### src/rtl/dmr_wb_comparator.sv
// dmr_wb_comparator: compares lockstep replica write-backs, forwards agreed writes
// and tracks mismatches with a sticky flag and saturating counter.
module dmr_wb_comparator #(
  parameter int ADDR_W = 5,
  parameter int DATA_W = 32,
  parameter int CNT_W  = 8
) (
  input  logic              clk_i,
  input  logic              rst_ni,
  input  logic              we_a_i,
  input  logic              we_b_i,
  input  logic [ADDR_W-1:0] addr_a_i,
  input  logic [ADDR_W-1:0] addr_b_i,
  input  logic [DATA_W-1:0] data_a_i,
  input  logic [DATA_W-1:0] data_b_i,
  input  logic              clear_i,
  output logic              we_o,
  output logic [ADDR_W-1:0] addr_o,
  output logic [DATA_W-1:0] data_o,
  output logic              signal,
  output logic              err_sticky_o,
  output logic [CNT_W-1:0]  err_cnt_o
);
  logic mismatch, agree;
  // addresses and data only matter when both replicas actually write
  assign mismatch = (we_a_i != we_b_i) |
                    (we_a_i & we_b_i & ((addr_a_i != addr_b_i) | (data_a_i != data_b_i)));
  assign agree = we_a_i & we_b_i & ~mismatch;
  always_ff @(posedge clk_i or negedge rst_ni) begin
    if (!rst_ni) begin
      we_o         <= 1'b0;
      addr_o       <= '0;
      data_o       <= '0;
      signal       <= 1'b0;
      err_sticky_o <= 1'b0;
      err_cnt_o    <= '0;
    end else begin
      signal <= mismatch;
      we_o   <= agree;
      if (agree) begin
        addr_o <= addr_a_i;
        data_o <= data_a_i;
      end
      if (clear_i) begin
        err_sticky_o <= 1'b0;
        err_cnt_o    <= '0;
      end else if (mismatch) begin
        err_sticky_o <= 1'b1;
        err_cnt_o    <= (&err_cnt_o) ? err_cnt_o : err_cnt_o + 1'b1;
      end
    end
  end
endmodule

### config.mk
export PLATFORM = asap7
export DESIGN_NAME = dmr_wb_comparator
export DESIGN_NICKNAME = d
export VERILOG_FILES = /design/src/rtl/dmr_wb_comparator.sv
export SDC_FILE = /design/constraint.sdc
export NUM_CORES = 1
export LEC_CHECK = 0
export BUFFER_PORTS_ARGS = -buffer_cell BUFx4_ASAP7_75t_R
export CAP_MARGIN = 20
export CORE_ASPECT_RATIO = 0.7
export CORE_UTILIZATION = 35
export CORNER = BC
export CTS_CLUSTER_DIAMETER = 5
export CTS_CLUSTER_SIZE = 8
export DETAILED_ROUTE_END_ITERATION = 12
export MAX_ROUTING_LAYER = M5
export PLACE_DENSITY_LB_ADDON = 0.05
export SYNTH_ARGS = -nofsm -noshare
export SYNTH_HDL_FRONTEND = slang
export SYNTH_SLANG_ARGS = --single-unit
export TNS_END_PERCENT = 100
### constraint.sdc
# times in ps, capacitances in fF
create_clock -name clk_i -period 340 [get_ports clk_i]
set_clock_uncertainty 20 [all_clocks]
set_input_delay 34 -clock clk_i [delete_from_list [all_inputs] [get_ports clk_i]]
set_output_delay 34 -clock clk_i [all_outputs]
set_load 2 [all_outputs]
### asap7_excerpts/config.mk
# Excerpt of asap7/config.mk
# The design's config.mk overrides what is set with ?=.
export DONT_USE_CELLS          = *x1p*_ASAP7* *xp*_ASAP7*
export DONT_USE_CELLS          += SDF* ICG*
export MIN_ROUTING_LAYER       ?= M2
export MIN_CLK_ROUTING_LAYER   ?= M4
export MAX_ROUTING_LAYER       ?= M7
### asap7_excerpts/tech.lef
# Excerpt of asap7/lef/asap7_tech_1x_201209.lef
LAYER M2
  TYPE ROUTING ;
  DIRECTION HORIZONTAL ;
  WIDTH 0.018 ;
  PITCH 0.045 0.036 ;
END M2
LAYER M3
  TYPE ROUTING ;
  DIRECTION VERTICAL ;
  PITCH 0.036 ;
  WIDTH 0.018 ;
END M3
LAYER M4
  TYPE ROUTING ;
  DIRECTION HORIZONTAL ;
  PITCH 0.048 ;
  WIDTH 0.024 ;
END M4
LAYER M5
  TYPE ROUTING ;
  DIRECTION VERTICAL ;
  PITCH 0.048 ;
  WIDTH 0.024 ;
END M5
LAYER M6
  TYPE ROUTING ;
  DIRECTION HORIZONTAL ;
  PITCH 0.064 ;
  WIDTH 0.032 ;
END M6
LAYER M7
  TYPE ROUTING ;
  DIRECTION VERTICAL ;
  PITCH 0.064 ;
  WIDTH 0.032 ;
  TYPE ROUTING ;
  DIRECTION VERTICAL ;
END M7
# Excerpt of asap7/lef/asap7sc7p5t_28_R_1x_220121a.lef
SITE asap7sc7p5t
  CLASS CORE ;
  SIZE 0.054 BY 0.270 ;
END asap7sc7p5t
### asap7_excerpts/setRC.tcl
# Excerpt of asap7/setRC.tcl
# Resistance in kohm and capacitance in fF, per um of wire. Final timing uses extracted values instead.
set_layer_rc -layer M2 -resistance 4.62311E-02 -capacitance 1.84542E-01
set_layer_rc -layer M3 -resistance 3.63251E-02 -capacitance 1.53955E-01
set_layer_rc -layer M4 -resistance 2.03083E-02 -capacitance 1.89434E-01
set_layer_rc -layer M5 -resistance 1.93005E-02 -capacitance 1.71593E-01
set_layer_rc -layer M6 -resistance 1.18619E-02 -capacitance 1.76146E-01
set_layer_rc -layer M7 -resistance 1.25311E-02 -capacitance 1.47030E-01
set_wire_rc -signal -resistance 3.23151E-02 -capacitance 1.73323E-01
set_wire_rc -clock -resistance 5.13971E-02 -capacitance 1.44549E-01
### asap7_excerpts/cells.lib
/* Parts of the Liberty data used for synthesis and timing (excerpt, values as in the source). It
   holds, for a selection of cell families, the type with the most total area after synthesis of run
   1. Some cells of the worst setup path after layout of run 1 are included. Some of that path's
   arcs have their delay table, with only the index points near the path's slews and loads. Of an
   arc's conditions, only those that set its delay on the path are kept. Further tables are
   examples, with their first few index points only. Units and nominal conditions, the same in each
   file, are given once. Other cells, attributes and tables are omitted. */
/* asap7/lib/NLDM/asap7sc7p5t_AO_RVT_FF_nldm_211120.lib.gz */
library (asap7sc7p5t_AO_RVT_FF_nldm_211120) {
  delay_model : table_lookup;
  capacitive_load_unit (1,ff);
  leakage_power_unit : "1pW";
  time_unit : "1ps";
  voltage_unit : "1V";
  nom_temperature : 0;
  nom_voltage : 0.77;
  operating_conditions (PVT_0P77V_0C) {
    process : 1;
    temperature : 0;
    voltage : 0.77;
  }
  cell (AO22x1_ASAP7_75t_R) {
    area : 0.13122;
    leakage_power () {
      value : 71.8776;
    }
    pin (Y) {
      direction : output;
      function : "(A1 * A2) + (B1 * B2)";
      max_capacitance : 46.08;
    }
    pin (A1) {
      direction : input;
      capacitance : 0.415121;
      rise_capacitance : 0.415121;
      fall_capacitance : 0.414887;
    }
    pin (A2) {
      direction : input;
      capacitance : 0.451093;
      rise_capacitance : 0.445555;
      fall_capacitance : 0.451093;
    }
    pin (B1) {
      direction : input;
      capacitance : 0.439486;
      rise_capacitance : 0.439486;
      fall_capacitance : 0.434294;
    }
    pin (B2) {
      direction : input;
      capacitance : 0.466129;
      rise_capacitance : 0.466129;
      fall_capacitance : 0.465552;
    }
  }
}
/* asap7/lib/NLDM/asap7sc7p5t_INVBUF_RVT_FF_nldm_220122.lib.gz */
library (asap7sc7p5t_INVBUF_RVT_FF_nldm_211120) {
  lu_table_template (delay_template_7x7_x1) {
    variable_1 : input_net_transition;
    variable_2 : total_output_net_capacitance;
  }
  cell (BUFx6f_ASAP7_75t_R) {
    area : 0.1458;
    pin (Y) {
      direction : output;
      function : "A";
      max_capacitance : 184.32;
      timing () {
        related_pin : "A";
        timing_sense : positive_unate;
        timing_type : combinational;
        cell_fall (delay_template_7x7_x1) {
          index_1 ("40, 80");
          index_2 ("11.52, 23.04, 46.08, 92.16");
          values ( \
            "25.426, 30.38, 39.6808, 57.9089", \
            "31.9833, 37.1106, 46.4456, 64.7215" \
          );
        }
      }
    }
    pin (A) {
      direction : input;
      capacitance : 1.33316;
      rise_capacitance : 1.33316;
      fall_capacitance : 1.32962;
    }
  }
  cell (INVx1_ASAP7_75t_R) {
    area : 0.04374;
    leakage_power () {
      value : 32.6162;
    }
    pin (Y) {
      direction : output;
      function : "!A";
      max_capacitance : 46.08;
    }
    pin (A) {
      direction : input;
      capacitance : 0.683716;
      rise_capacitance : 0.683678;
      fall_capacitance : 0.683716;
    }
  }
}
/* asap7/lib/NLDM/asap7sc7p5t_OA_RVT_FF_nldm_211120.lib.gz */
library (asap7sc7p5t_OA_RVT_FF_nldm_211120) {
  lu_table_template (delay_template_7x7_x1) {
    variable_1 : input_net_transition;
    variable_2 : total_output_net_capacitance;
  }
  cell (OA21x2_ASAP7_75t_R) {
    area : 0.10206;
    leakage_power () {
      value : 118.393;
    }
    pin (Y) {
      direction : output;
      function : "(A1 * B) + (A2 * B)";
      max_capacitance : 92.16;
      timing () {
        related_pin : "B";
        timing_sense : positive_unate;
        timing_type : combinational;
        when : "(A1 * !A2)";
        cell_rise (delay_template_7x7_x1) {
          index_1 ("10, 20");
          index_2 ("1.44, 2.88");
          values ( \
            "17.1387, 19.688", \
            "18.9316, 21.4773" \
          );
        }
      }
    }
    pin (A1) {
      direction : input;
      capacitance : 0.618357;
      rise_capacitance : 0.61012;
      fall_capacitance : 0.618357;
    }
    pin (A2) {
      direction : input;
      capacitance : 0.64849;
      rise_capacitance : 0.64849;
      fall_capacitance : 0.648421;
    }
    pin (B) {
      direction : input;
      capacitance : 0.636321;
      rise_capacitance : 0.636321;
      fall_capacitance : 0.629252;
    }
  }
}
/* asap7/lib/NLDM/asap7sc7p5t_SIMPLE_RVT_FF_nldm_211120.lib.gz */
library (asap7sc7p5t_SIMPLE_RVT_FF_nldm_250407) {
  lu_table_template (delay_template_7x7) {
    variable_1 : input_net_transition;
    variable_2 : total_output_net_capacitance;
  }
  cell (NAND2x1_ASAP7_75t_R) {
    area : 0.08748;
    cell_leakage_power : 73.0228;
    leakage_power () {
      value : 73.0228;
    }
    pin (Y) {
      direction : output;
      function : "(!A) + (!B)";
      max_capacitance : 46.08;
    }
    pin (A) {
      direction : input;
      capacitance : 1.07898;
      rise_capacitance : 1.07898;
      fall_capacitance : 1.04531;
    }
    pin (B) {
      direction : input;
      capacitance : 1.08055;
      rise_capacitance : 1.07894;
      fall_capacitance : 1.08055;
    }
  }
  cell (OR4x1_ASAP7_75t_R) {
    area : 0.10206;
    pin (Y) {
      direction : output;
      function : "(A) + (B) + (C) + (D)";
      max_capacitance : 46.08;
      timing () {
        related_pin : "D";
        timing_sense : positive_unate;
        timing_type : combinational;
        cell_fall (delay_template_7x7) {
          index_1 ("5, 10");
          index_2 ("0.72, 1.44");
          values ( \
            "25.4774, 28.3551", \
            "26.2724, 29.148" \
          );
        }
      }
    }
    pin (A) {
      direction : input;
      capacitance : 0.65693;
      rise_capacitance : 0.65693;
      fall_capacitance : 0.65538;
    }
    pin (B) {
      direction : input;
      capacitance : 0.613645;
      rise_capacitance : 0.602144;
      fall_capacitance : 0.613645;
    }
    pin (C) {
      direction : input;
      capacitance : 0.612334;
      rise_capacitance : 0.599666;
      fall_capacitance : 0.612334;
    }
    pin (D) {
      direction : input;
      capacitance : 0.630443;
      rise_capacitance : 0.61667;
      fall_capacitance : 0.630443;
    }
  }
  cell (XOR2x2_ASAP7_75t_R) {
    area : 0.16038;
    pin (Y) {
      direction : output;
      function : "(A * !B) + (!A * B)";
      max_capacitance : 92.16;
      timing () {
        related_pin : "A";
        timing_sense : positive_unate;
        timing_type : combinational;
        when : "!B";
        cell_fall (delay_template_7x7) {
          index_1 ("5, 10");
          index_2 ("1.44, 2.88");
          values ( \
            "18.7489, 21.3266", \
            "20.2846, 22.86" \
          );
        }
      }
    }
    pin (A) {
      direction : input;
      capacitance : 0.995826;
      rise_capacitance : 0.918719;
      fall_capacitance : 0.995826;
    }
    pin (B) {
      direction : input;
      capacitance : 1.08174;
      rise_capacitance : 1.08174;
      fall_capacitance : 1.0752;
    }
  }
}
/* asap7/lib/NLDM/asap7sc7p5t_SEQ_RVT_FF_nldm_220123.lib */
library (asap7sc7p5t_SEQ_RVT_FF_nldm_220123) {
  power_lut_template (passive_power_template_7x1) {
    variable_1 : input_transition_time;
  }
  cell (DFFASRHQNx1_ASAP7_75t_R) {
    area : 0.37908;
    leakage_power () {
      value : 190.671;
    }
    pin (QN) {
      direction : output;
      function : "IQN";
      max_capacitance : 46.08;
    }
    pin (CLK) {
      direction : input;
      capacitance : 0.503152;
      rise_capacitance : 0.503152;
      fall_capacitance : 0.502958;
      internal_power () {
        when : "(!D * !RESETN * !SETN * !QN)";
        rise_power (passive_power_template_7x1) {
          index_1 ("5, 10");
          values ( \
            "0.3345, 0.32966" \
          );
        }
      }
    }
    pin (D) {
      direction : input;
      capacitance : 0.623429;
      rise_capacitance : 0.623429;
      fall_capacitance : 0.620511;
    }
    pin (RESETN) {
      direction : input;
      capacitance : 0.802909;
      rise_capacitance : 0.802909;
      fall_capacitance : 0.800303;
    }
    pin (SETN) {
      direction : input;
      capacitance : 1.16446;
      rise_capacitance : 1.16211;
      fall_capacitance : 1.16446;
    }
    ff (IQN,IQNN) {
      clear : "!SETN";
      clocked_on : "CLK";
      next_state : "!D";
      preset : "!RESETN";
    }
  }
}
# After elaboration in Yosys (flattened, before gate mapping)
# Index checks and enable logic that the tools add are counted.
# op_classes
reduce_logical	3
bitwise	6
n_addsub	1
n_eq_ne	4
n_mux	5
# ops
op	count
inequality test 32 bit	1
2-to-1 mux 8 bit	3
adder 8 x 1 -> 8 bit (second input constant)	1
AND reduction 8 bit	1
inequality test 5 bit	1
AND 1 bit	3
2-to-1 mux 1 bit	2
inequality test 2 bit (second input constant)	1
bitwise OR 1 bit	2
AND reduction 2 bit	1
nonzero test 2 bit	1
inequality test 1 bit	1
inverter 1 bit	1
# totals
reg_bits	48
out_inout_bits	48
input_bits	79

# Depth between registers and ports, before layout
# Gate-level depths: netlist of run 1.
# logic_depth
depth_word	6
depth_mapped	9
mapped_depth_nobuf	7

# Worst setup path after synthesis of run 1
# OpenSTA, ideal clock, no wires.
# synth_timing
kind	in2reg
from	in data_b_i[15]
to	reg addr_o[0]
stages	9
path_slack_ps	81.1
arrival_time_ps	224.2
setup_time_ps	14.6
required_time_ps	305.4
path_cell_list	XOR2x2 > OR4x1 > OR4x1 > OR4x1 > OR5x1 > BUFx6f > BUFx6f > NAND2x1 > OA21x2
# synth_between
elab_chain_cells	6
# synth_lines
element	line_no	rtl
start, declared	15	input logic [DATA_W-1:0] data_b_i,
inequality test 32 bit	27	(we_a_i & we_b_i & ((addr_a_i != addr_b_i) | (data_a_i != data_b_i)));
bitwise OR 1 bit	27	
AND 1 bit	27	
bitwise OR 1 bit	26	assign mismatch = (we_a_i != we_b_i) |
inverter 1 bit	28	assign agree = we_a_i & we_b_i & ~mismatch;
AND 1 bit	28	
end signal, assigned	41	addr_o <= addr_a_i;
end, declared	18	output logic [ADDR_W-1:0] addr_o,
# Every way passes these cells.
# A chain may end at the register's enable or synchronous reset.

# Worst setup path after layout of run 1
# layout_timing
from	in data_a_i[20]
to	reg data_o[26]
# layout_between
elab_chain_cells	6
# layout_lines
element	line_no	rtl
start, declared	14	input logic [DATA_W-1:0] data_a_i,
inequality test 32 bit	27	
bitwise OR 1 bit	27	
AND 1 bit	27	
bitwise OR 1 bit	26	
inverter 1 bit	28	
AND 1 bit	28	
end signal, assigned	42	data_o <= data_a_i;
end, declared	19	output logic [DATA_W-1:0] data_o,
# Every way passes these cells.

# The excerpt's cells in the synthesized netlist of run 1
# synth_cells_by_type
cell	count	area_um2
DFFASRHQNx1	48	18.196
OA21x2	40	4.082
INVx1	92	4.024
NAND2x1	41	3.587
AO22x1	23	3.018
XOR2x2	16	2.566
OR4x1	16	1.633
BUFx6f	5	0.729
types not in the excerpt (19)	62	6.955
all cells	343	44.790

# Cell delays on the worst setup path of the routed design of run 1
# With extracted wires. A load is pins plus wire; the timer also models wire resistance, so a delay can differ from the table's value at that load.
# layout_launch
kind	in2reg
input_arrival_ps	34.0
# layout_arcs
cell	pins	edge_in_out	input_wire_delay_ps	input_slew_ps	load_cap_fF	arc_delay_ps	out_arrival_ps
BUFx2	A->Y	fall->fall	0.0	0.2	0.65	10.6	44.6
BUFx2	A->Y	fall->fall	0.0	5.0	0.98	12.7	57.3
BUFx4	A->Y	fall->fall	0.1	5.8	1.91	18.3	75.8
XOR2x2	A->Y	fall->fall	0.2	8.1	1.42	19.6	95.6
OR4x1	B->Y	fall->fall	0.1	8.4	0.76	24.5	120.2
OR4x1	D->Y	fall->fall	0.1	10.0	0.85	26.8	147.1
OR4x1	A->Y	fall->fall	0.1	10.5	0.69	22.8	169.9
OR5x2	E->Y	fall->fall	0.0	9.6	11.46	57.1	227.0
BUFx6f	A->Y	fall->fall	0.9	42.0	31.35	27.9	255.8
NAND2x1	B->Y	fall->rise	14.9	56.2	0.73	15.3	286.1
OA21x2	B->Y	rise->rise	0.1	16.7	0.66	16.9	303.1
# layout_path_end
arrival_time_ps	303.1
required_time_ps	350.7
path_slack_ps	47.6

==> results.tsv, run 1 <==
stage	metric	value	unit
run_status	status	complete, no violations	
power	p_per_area	6318	mW/mm2
hold_path	worstHoldStart	addr_a_i[3]	
floorplan	io-pin-count	127	
sta	finalMaxSlewViolations	0	
routing	num_vias	4048	
critical_path	cp_top_family	simple AND/OR/NAND/NOR gates	
critical_path	r2r.worst_path.cells	6	
critical_path	r2r_end	err_cnt_o[3]	
layout	area_growth	47.98	%
critical_path	cp-start-kind	input port	
critical_path	r2r-start	err_cnt_o[0]	
yosys	synthSimpleGateAreaFrac	0.1813	
layout	final_cell_mix	BUFx4 (131), INVx1 (92), BUFx2 (64)	
sta	period_share	0.8601	
sta	min_period	292.4	ps
yosys	synth_adder_area_share	0	
routing	routed-wl-m3	495	um
placement	io_buffer_count	126	
critical_path	cp_data_required_time	351	ps
clocking	clkTransAtPathRegs	20	ps
floorplan	core	123.4	um2
clocking	postCtsSetupRepairBufs	0	
global_route	gr-total-overflow	0	
routing	drc	0	
floorplan	placementRows	34	
layout	drive_gt1_frac	0.4542	
power	ir_drop	2011	uV
critical_path	path_class	input port to flop	
yosys	syn_area	44.79	um2
layout	multi_input_area	21.30	um2
floorplan	die_height	11.46	um
critical_path	critical_path_buf_inv_count	4	
layout	n_antenna_cell	0	
routing	routed_wirelength	1281	um
yosys	synth_xor_area_frac	0.05729	
layout	fillCellCount	710	
yosys	syn_inst	343	
global_route	grt_pass1_wl	1936	um
power	p_comb_frac	0.289	
placement	place.gp.congestion	0.6883	
routing	drtIter0Drc	66	
yosys	avgSynthCellArea	0.1306	um2
routing	wl_per_cell	1.980	um
clocking	cts_sinks	48	
critical_path	critPathMaxStageDelay	57	ps
critical_path	cpMaxStageDelayCell	OR5x2	
clocking	htreeDepth	2	
sta	tightest_slew	99.96	ps
yosys	synth_compound_area_frac	0.2367	
yosys	synth_comb_area_leader	compound AO/OA/AOI/OAI gates	
power	p_seq_frac	0.411	
sta	relSlewSlack	0.6876	
sta	max_freq	3420	MHz
floorplan	dieArea	177.9	um2
yosys	synth-main-ff-cell	DFFASRHQNx1	
power	fin_total_pwr	0.4188	mW
critical_path	crit_path_max_fanout	33	
run	drv_cap	0	
hold_path	hold_depth	3	
yosys	seq_area_frac_synth	0.4063	
power	clock_power_share	0.300	
critical_path	r2r_slack	99	ps
critical_path	cpMostUsedCell	OR4x1	
critical_path	critPathCaptureType	flop	
clocking	ctsResizeCount	0	
layout	num-nets-final	657	
sta	rsz0062_at_grt	false	
global_route	grt_pass1_vias	3767	
layout	regArea	18.20	um2
routing	m2_length	560	um
power	p_leak	43.55	nW
routing	top_layer	M5	
routing	m4_length	152	um
power	switching_share	0.2969	
routing	vias_per_cell	6.257	
floorplan	start_util	0.3629	
global_route	grt_usage	0.1120	
routing	dr.pass1.iters	4	
routing	ant_nets	0	
hold_path	min_to	addr_o[3]	
sta	setup_tns	0	ps
clocking	cts_root_buf	BUFx4	
sta	setup_slack	47.58	ps
critical_path	cp_cell_sequence	BUFx2 -> BUFx2 -> BUFx4 -> XOR2x2 -> OR4x1 -> OR4x1 -> OR4x1 -> OR5x2 -> BUFx6f -> NAND2x1 -> OA21x2	
global_route	grt_max_degree	34	
yosys	yosys_warnings	1	
power	internal_power	0.2944	mW
sta	setup_viol	0	
power	switchingPower	0.1243	mW
clocking	cts_tree	done	
yosys	yosysUniqueCellTypes	27	
hold_path	hp-class	input port to flop	
sta	hold_violations	0	
layout	final_common_cell	BUFx4	
critical_path	arrival	303	ps
yosys	synth_seq_cells	48	
clocking	clock_latency	44	ps
placement	hpwl	1031	um
clocking	clock_path_buffers	2	
floorplan	dieWidth	15.52	um
placement	dp_slack	31.58	ps
yosys	async_reset_ff_frac	1.000	
clocking	numCtsBuffers	5	
[power by group through the flow]
stage | registers [mW] | clock network (mW) | logic [mW]
3_3_place_gp | 0.178 | 0 | 0.105
4_1_cts | 0.172 | 0.128 | 0.119
6_report | 0.172 | 0.126 | 0.121
5_1_grt | 0.172 | 0.134 | 0.126
2_1_floorplan | 0.177 | 0 | 0.0489
3_5_place_dp | 0.178 | 0 | 0.105
[per-stage QoR]
stage	cells	utilization	area [um2]	hold WS, ps
after CTS	640	0.5328	65.77	0.1964
after detailed placement	576	0.4929	60.84	21.42
after floorplan	390	-	46.85	-2.904
after global placement	576	0.4929	60.84	21.19
final	647	0.5370	66.28	1.423
after global routing	647	0.5370	66.28	0.06870
[synth_stat cells, drive strengths merged (2+ instances only)]
library cell / count / area share
NAND2: 41 / 0.080
XOR2: 16 / 0.057
AO221: 7 / 0.023
OR3: 2 / 0.0039
NAND3: 2 / 0.0072
AND4: 3 / 0.0068
AND2: 4 / 0.0091
DFFASRHQN: 48 / 0.41
OR4: 16 / 0.036
AND3: 6 / 0.012
AOI21: 2 / 0.0052
INV: 92 / 0.090
OA21: 40 / 0.091
OR5: 6 / 0.016
NOR2: 3 / 0.0059
AO21: 8 / 0.016
AO22: 23 / 0.067
BUF: 11 / 0.028
OAI22: 8 / 0.026
[repair_timing]
action,in CTS,in global routing
endpoints found under the hold margin,87,7
setup endpoints to repair,0,0
hold buffers,56,7
[tightest hold or removal path, stage by stage]
cell,delay [ps]
BUFx2,11
BUFx4,18
OA21x2,16
[worst max path at each step]
stage | end | cells past startpoint | start | slack [ps]
2_1_floorplan | addr_o[0] | 9 | data_b_i[15] | 81
3_3_place_gp | err_cnt_o[6] | 9 | data_a_i[15] | 34
3_5_place_dp | err_cnt_o[6] | 9 | data_a_i[15] | 32
4_1_cts | err_cnt_o[6] | 10 | data_a_i[15] | 66
5_1_grt | data_o[26] | 11 | data_a_i[20] | 47
6_report | data_o[26] | 11 | data_a_i[20] | 48
[cells by family (layout without fill, tap and decap cells)]
family | Yosys count | count (layout)
buffers and inverters | 103 | 292
AOI/OAI and AO/OA | 90 | 90
DFF | 48 | 48
xor gates and xnor gates | 16 | 16
other | 1 | 48
and+or+nand+nor | 85 | 85
[routing by layer]
metal	vias up	global-route usage
M7	-	-
M3	294	0.1351
M2	2119	0.2196
M1	1555	-
M5	0	0.03129
M4	80	0.04240
M6	0	-
[layout make-up]
class                           count  area share
Clock buffer                        7     0.01144
Clock inverter                      1    0.001320
Inverter                           92     0.06071
Multi-Input combinational cell    191      0.3214
Sequential cell                    48      0.2745
Tap cell                           68     0.02992
Tie cell                           48     0.03168
Timing Repair Buffer              192      0.2690
[registers in the layout (all words and copies together), names as in the netlist]
register,cells
data_o,32
err_sticky_o,1
err_cnt_o,8
signal,1
addr_o,5
we_o,1
Note: power is estimated with default switching activity, not from simulation.
==> run 2: changes to the inputs <==
CORE_UTILIZATION = 51   (was 35)
==> results.tsv, run 2 (synthesis results as in run 1) <==
stage	metric	value	unit	change
layout	fillCellCount	414		-42%
power	ir_drop	3994	uV	+99%
layout	drive_gt1_frac	0.4617		+0.007438
critical_path	r2r.worst_path.cells	6		unchanged
sta	timing.hold.ws	1.888	ps	+0.4654 ps
floorplan	io-pin-count	127		unchanged
clocking	cts_tree	done		
global_route	grt_max_degree	49		+44%
sta	setup_tns	0	ps	unchanged
hold_path	hold_depth	3		unchanged
layout	n_antenna_cell	0		unchanged
global_route	grt_pass1_wl	1907	um	-1.5%
floorplan	placementRows	28		-18%
clocking	clkTransAtPathRegs	23	ps	+3 ps
routing	m2_length	454	um	-19%
sta	period_share	0.8266		-0.03342
sta	tightest_slew	167.2	ps	+67.27 ps
hold_path	hp-class	input port to flop		
routing	ant_nets	0		unchanged
routing	vias_per_cell	6.375		+1.9%
floorplan	die_height	9.840	um	-14%
floorplan	dieWidth	13.20	um	-15%
floorplan	dieArea	129.9	um2	-27%
placement	hpwl	942.3	um	-8.6%
run_status	status	complete, no violations		
layout	area_growth	48.47	%	
sta	relSlewSlack	0.4774		-0.2102
layout	top_register	data_o		
floorplan	core	84.10	um2	-32%
global_route	grt_pass1_vias	3865		+2.6%
routing	routed-wl-m3	524	um	+5.9%
sta	finalMaxSlewViolations	0		unchanged
placement	placed_area	60.58	um2	-0.43%
hold_path	min_to	data_o[12]		
routing	wl_per_cell	1.918	um	-3.1%
critical_path	critPathCaptureType	flop		
critical_path	cp-start-kind	input port		
clocking	clock_latency	45	ps	+2 ps
hold_path	worstHoldStart	data_a_i[12]		
routing	dr.pass1.iters	4		unchanged
sta	min_period	281.1	ps	-11.36 ps
floorplan	start_util	0.5326		+0.1697
sta	setup_viol	0		unchanged
global_route	gr-total-overflow	0		unchanged
critical_path	r2r_slack	101	ps	+3 ps
clocking	cts_root_buf	BUFx4		
layout	num-nets-final	665		+1.2%
layout	final_common_cell	BUFx4		
global_route	grt_usage	0.1510		+0.03900
power	fin_total_pwr	0.4172	mW	-0.37%
critical_path	r2r_end	err_cnt_o[3]		
critical_path	cp_data_required_time	351	ps	about the same
routing	routed_wirelength	1233	um	-3.7%
critical_path	r2r-start	err_cnt_o[1]		
sta	rsz0062_at_grt	false		
sta	hold_violations	0		unchanged
critical_path	arrival	292	ps	-11 ps
placement	place.gp.congestion	0.6880		about the same
placement	io_buffer_count	126		unchanged
clocking	ctsResizeCount	0		unchanged
power	p_per_area	6274	mW/mm2	-0.70%
layout	largest_register_ffs	32		unchanged
layout	reg_top3	data_o x32, err_cnt_o x8, addr_o x5		
power	p_leak	43.99	nW	+1.0%
critical_path	path_class	input port to flop		
layout	design_area	66.50	um2	+0.33%
layout	final_cell_mix	BUFx4 (131), INVx1 (92), BUFx2 (70)		
clocking	numCtsBuffers	5		unchanged
clocking	htreeDepth	2		unchanged
routing	drtIter0Drc	77		+17%
clocking	cts_sinks	48		unchanged
clocking	clock_path_buffers	2		unchanged
routing	drc	0		unchanged
routing	m4_length	168	um	+11%
sta	max_freq	3558	MHz	+4.0%
routing	num_vias	4099		+1.3%
critical_path	crit_path_max_fanout	16		-52%
run	drv_cap	0		unchanged
-- run 2: cell count changes in the layout (fill, tap and decap cells not counted) --
| cell | change |
|---|---|
| INVx5 | +3 |
| BUFx8 | -1 |
| INVx4 | -1 |
| BUFx3 | +1 |
| BUFx2 | +6 |
-- run 2: what timing repair did --
item,CTS,global route
hold buffers,65,5
endpoints found under the hold margin,92,5
setup buffers,0,0
-- run 2: stage by stage --
| stage | cells | util | setup WS (ps) |
|---|---|---|---|
| 6_report | 643 | 0.7907 | 58.94 |
| 5_1_grt | 643 | 0.7907 | 57.25 |
| 4_1_cts | 638 | 0.7864 | 65.21 |
| 3_5_place_dp | 565 | 0.7204 | 31.76 |
| 3_3_place_gp | 565 | 0.7204 | 32.50 |
| 2_1_floorplan | 390 | - | 81.13 |
-- run 2: critical path: stages --
cell and delay (ps):
BUFx2 11, BUFx4 17, INVx1 15, AO22x1 25
OR5x1 33, OR4x1 27, OR5x2 60, BUFx3 35
NAND2x1 13, OA21x2 17
-- run 2: layout make-up --
cell class	count	area (um2)	area share
Clock inverter	3	0.3062	0.004604
Tie cell	48	2.100	0.03157
Timing Repair Buffer	200	18.43	0.2771
Sequential cell	48	18.20	0.2736
Tap cell	56	1.633	0.02456
Multi-Input combinational cell	191	21.30	0.3203
Inverter	92	4.024	0.06051
Clock buffer	5	0.5103	0.007674
-- run 2: how the worst max path moves through the flow --
stage,slack [ps],end,startpoint,cells after the start
after detailed placement,32,data_o[6],data_a_i[17],9
after floorplan,81,addr_o[0],data_b_i[15],9
after CTS,65,data_o[6],data_a_i[17],10
after global placement,32,err_cnt_o[6],data_a_i[17],9
final,59,data_o[6],data_a_i[17],10
after global routing,57,data_o[28],data_a_i[17],10
-- run 2: where the power goes --
part	total [mW]	switching [mW]	internal, mW
Sequential	0.172	0.000821	0.172
Clock	0.123	0.0795	0.0431
Combinational	0.122	0.0521	0.0700
-- run 2: per-layer routing --
layer,track usage,share of wire,vias up
M5,0.05212,0.068,0
M6,-,0,0
M2,0.2740,0.37,2122
M3,0.2013,0.42,328
M7,-,0,-
M4,0.04809,0.14,78
M1,-,-,1571
==> run 3: changes to the inputs <==
ABC_AREA = 1   (was not set)
CORE_UTILIZATION = 49   (was 51)
clock period = 240 ps   (was 340 ps; I/O delays follow)
==> results.tsv, run 3 <==
stage	metric	value	unit	change
floorplan	core	116.4	um2	+38%
clocking	numCtsBuffers	5		unchanged
critical_path	r2r_end	err_cnt_o[0]		
layout	area_growth	39.91	%	
clocking	clock_path_buffers	2		unchanged
placement	io_buffer_count	126		unchanged
power	p_leak	55.28	nW	+26%
yosys	async_reset_ff_frac	1.000		unchanged
critical_path	arrival	248	ps	-44 ps
layout	design_area	82.35	um2	+24%
global_route	gr-total-overflow	0		unchanged
critical_path	r2r_slack	6	ps	-95 ps
yosys	yosysMostFrequentCell	INVx1		
yosys	syn_inst	493		+44%
clocking	cts_root_buf	BUFx4		
layout	multi_input_area	33.49	um2	+57%
layout	largest_register_ffs	32		unchanged
routing	dr.pass1.iters	3		-1
floorplan	io-pin-count	127		unchanged
power	ir_drop	3390	uV	-15%
global_route	grt_usage	0.1355		-0.01546
sta	max_freq	4276	MHz	
power	p_seq_frac	0.363		-0.050
sta	relSlewSlack	0.4839		+0.006525
yosys	synth-main-ff-cell	DFFASRHQNx1		
layout	reg_top3	data_o x32, err_cnt_o x8, addr_o x5		
layout	drive_gt1_frac	0.4194		-0.04227
critical_path	path_class	flop to flop		
layout	n_antenna_cell	0		unchanged
floorplan	die_height	11.17	um	+14%
yosys	ys_top_cells_by_count	INVx1 (103), NOR2x1 (95), NAND2x1 (69)		
routing	ant_nets	0		unchanged
sta	setup_viol	0		unchanged
routing	routed_wirelength	1399	um	+13%
global_route	grt_pass1_vias	4772		+23%
clocking	cts_sinks	48		unchanged
hold_path	hp-class	input port to flop		
layout	final_cell_mix	BUFx4 (131), INVx1 (103), NOR2x1 (95)		
sta	finalMaxSlewViolations	0		unchanged
run	drv_cap	0		unchanged
yosys	yosysTopAreaCellShare	0.3091		-0.09711
yosys	yosysUniqueCellTypes	34		+26%
layout	regArea	18.20	um2	unchanged
hold_path	min_to	data_o[0]		
sta	tightest_slew	165.1	ps	-2.088 ps
sta	hold_violations	0		unchanged
floorplan	start_util	0.5055		-0.02709
hold_path	worstHoldStart	data_a_i[0]		
clocking	clock_latency	45	ps	about the same
layout	num-nets-final	841		+26%
power	p_comb_frac	0.385		+0.092
floorplan	dieWidth	15.10	um	+14%
yosys	seq_area_frac_synth	0.3091		-0.09711
yosys	syn_area	58.86	um2	+31%
layout	post-route-util	0.7072		-0.08350
routing	wl_per_cell	1.688	um	-12%
yosys	netlist_top_cells_area	DFFASRHQNx1 (31%), NOR2x1 (14%), NAND2x1 (10%)		
global_route	grt_pass1_wl	2253	um	+18%
yosys	synth_seq_cells	48		unchanged
critical_path	crit_path_max_fanout	5		-11
power	p_per_area	8201	mW/mm2	+31%
run_status	status	complete, no violations		
critical_path	critPathCaptureType	flop		
sta	period_share	0.9745		
layout	final_cells	829		+29%
clocking	htreeDepth	2		unchanged
placement	dpl.cell_count	738		+31%
power	switchingPower	0.2419	mW	+83%
yosys	yosys.area.top_type	DFFASRHQNx1		
routing	vias_per_cell	5.942		-6.8%
critical_path	cp_data_required_time	254	ps	-97 ps
sta	min_period	233.9	ps	
power	switching_share	0.3583		+0.04080
placement	placed_area	75.50	um2	+25%
clocking	cts_tree	done		
global_route	grt_max_degree	49		unchanged
critical_path	r2r-start	err_cnt_o[1]		
sta	setup_tns	0	ps	unchanged
layout	top_register	data_o		
floorplan	placementRows	33		+18%
routing	drc	0		unchanged
yosys	yosys_warnings	1		unchanged
floorplan	dieArea	168.6	um2	+30%
routing	drtIter0Drc	80		+3.9%
clocking	clkTransAtPathRegs	24	ps	about the same
yosys	avgSynthCellArea	0.1194	um2	-8.6%
placement	place.gp.congestion	0.6561		-4.6%
routing	num_vias	4926		+20%
layout	fillCellCount	668		+61%
power	clock_power_share	0.252		-0.042
placement	hpwl	1148	um	+22%
hold_path	hold_depth	4		+1
critical_path	cp-start-kind	flop		
power	internal_power	0.4333	mW	+52%
layout	final_common_cell	BUFx4		
critical_path	r2r.worst_path.cells	11		+5
run 3: cell count changes in the layout (fill, tap and decap cells not counted), sizes merged, moves of 12 or more:
cell,previous run,this run
NOR2,3,100
OA21,40,4
AO21,8,42
NAND2,41,72
BUF,205,231
INV,95,118
AO22,23,3
OR4,16,3
NAND3,2,14
run 3: metal layers:
metal / GRT usage / wire length (um)
M2: 0.2540 / 564
M3: 0.1894 / 599
M4: 0.03319 / 158
M5: 0.03477 / 76
M6: - / 0
M7: - / 0
run 3: worst max-delay path, stage by stage, from the launching register on:
cell and delay (ps):
DFFASRHQNx1 54, NOR2x2 14, AND2x4 18, NAND2x2 10, NOR2x2 12, AND2x4 19
NAND2x2 11, NOR2x2 16, INVx6 11, NAND2x1 10, AND2x2 20, NOR2x2 7
run 3: kinds of logic (layout without fill, tap and decap cells):
logic type      count (synthesis)  in the layout  synth area share
buf+inv                       126            349            0.1211
simple gates                  215            215            0.3545
other cells                     1             48         0.0007431
xor+xnor                       23             23           0.06267
flops                          48             48            0.3091
compound gates                 80             80            0.1518
run 3: final cells by class:
type | count | share of cell area
Tie cell | 48 | 0.02550
Clock inverter | 3 | 0.003187
Clock buffer | 5 | 0.006197
Inverter | 115 | 0.06392
Tap cell | 66 | 0.02337
Timing Repair Buffer | 226 | 0.2502
Sequential cell | 48 | 0.2210
Multi-Input combinational cell | 318 | 0.4067
run 3: what timing repair did:
item,in CTS,in global routing
setup endpoints to repair,0,1
hold endpoints to repair,94,0
hold buffers,81,0
gates resized for setup,0,0
setup buffers,0,2
run 3: power by group through the flow:
stage	clock, mW	combinational [mW]	sequential, mW
2_1_floorplan	0	0.136	0.253
3_3_place_gp	0	0.228	0.253
3_5_place_dp	0	0.230	0.253
4_1_cts	0.174	0.258	0.245
5_1_grt	0.181	0.271	0.246
6_report	0.170	0.260	0.245
run 3: worst max path at each step:
| stage | endpoint | cells after the start | slack [ps] | from |
|---|---|---|---|---|
| after floorplan | err_cnt_o[0] | 11 | 3 | err_cnt_o[0] |
| after global routing | err_cnt_o[0] | 11 | -0.9 | err_cnt_o[1] |
| after detailed placement | err_cnt_o[0] | 11 | 7 | err_cnt_o[1] |
| after global placement | err_cnt_o[0] | 11 | 12 | err_cnt_o[1] |
| final | err_cnt_o[0] | 11 | 6 | err_cnt_o[1] |
| after CTS | err_cnt_o[0] | 11 | 7 | err_cnt_o[1] |
run 3: stage by stage:
stage	hold WS [ps]	total power [mW]	setup WS, ps
4_1_cts	0.1466	0.6772	6.840
3_3_place_gp	20.54	0.4812	11.60
2_1_floorplan	-12.90	0.3892	2.537
5_1_grt	0.3218	0.6983	-0.9256
6_report	1.251	0.6753	6.124
3_5_place_dp	20.83	0.4826	7.377
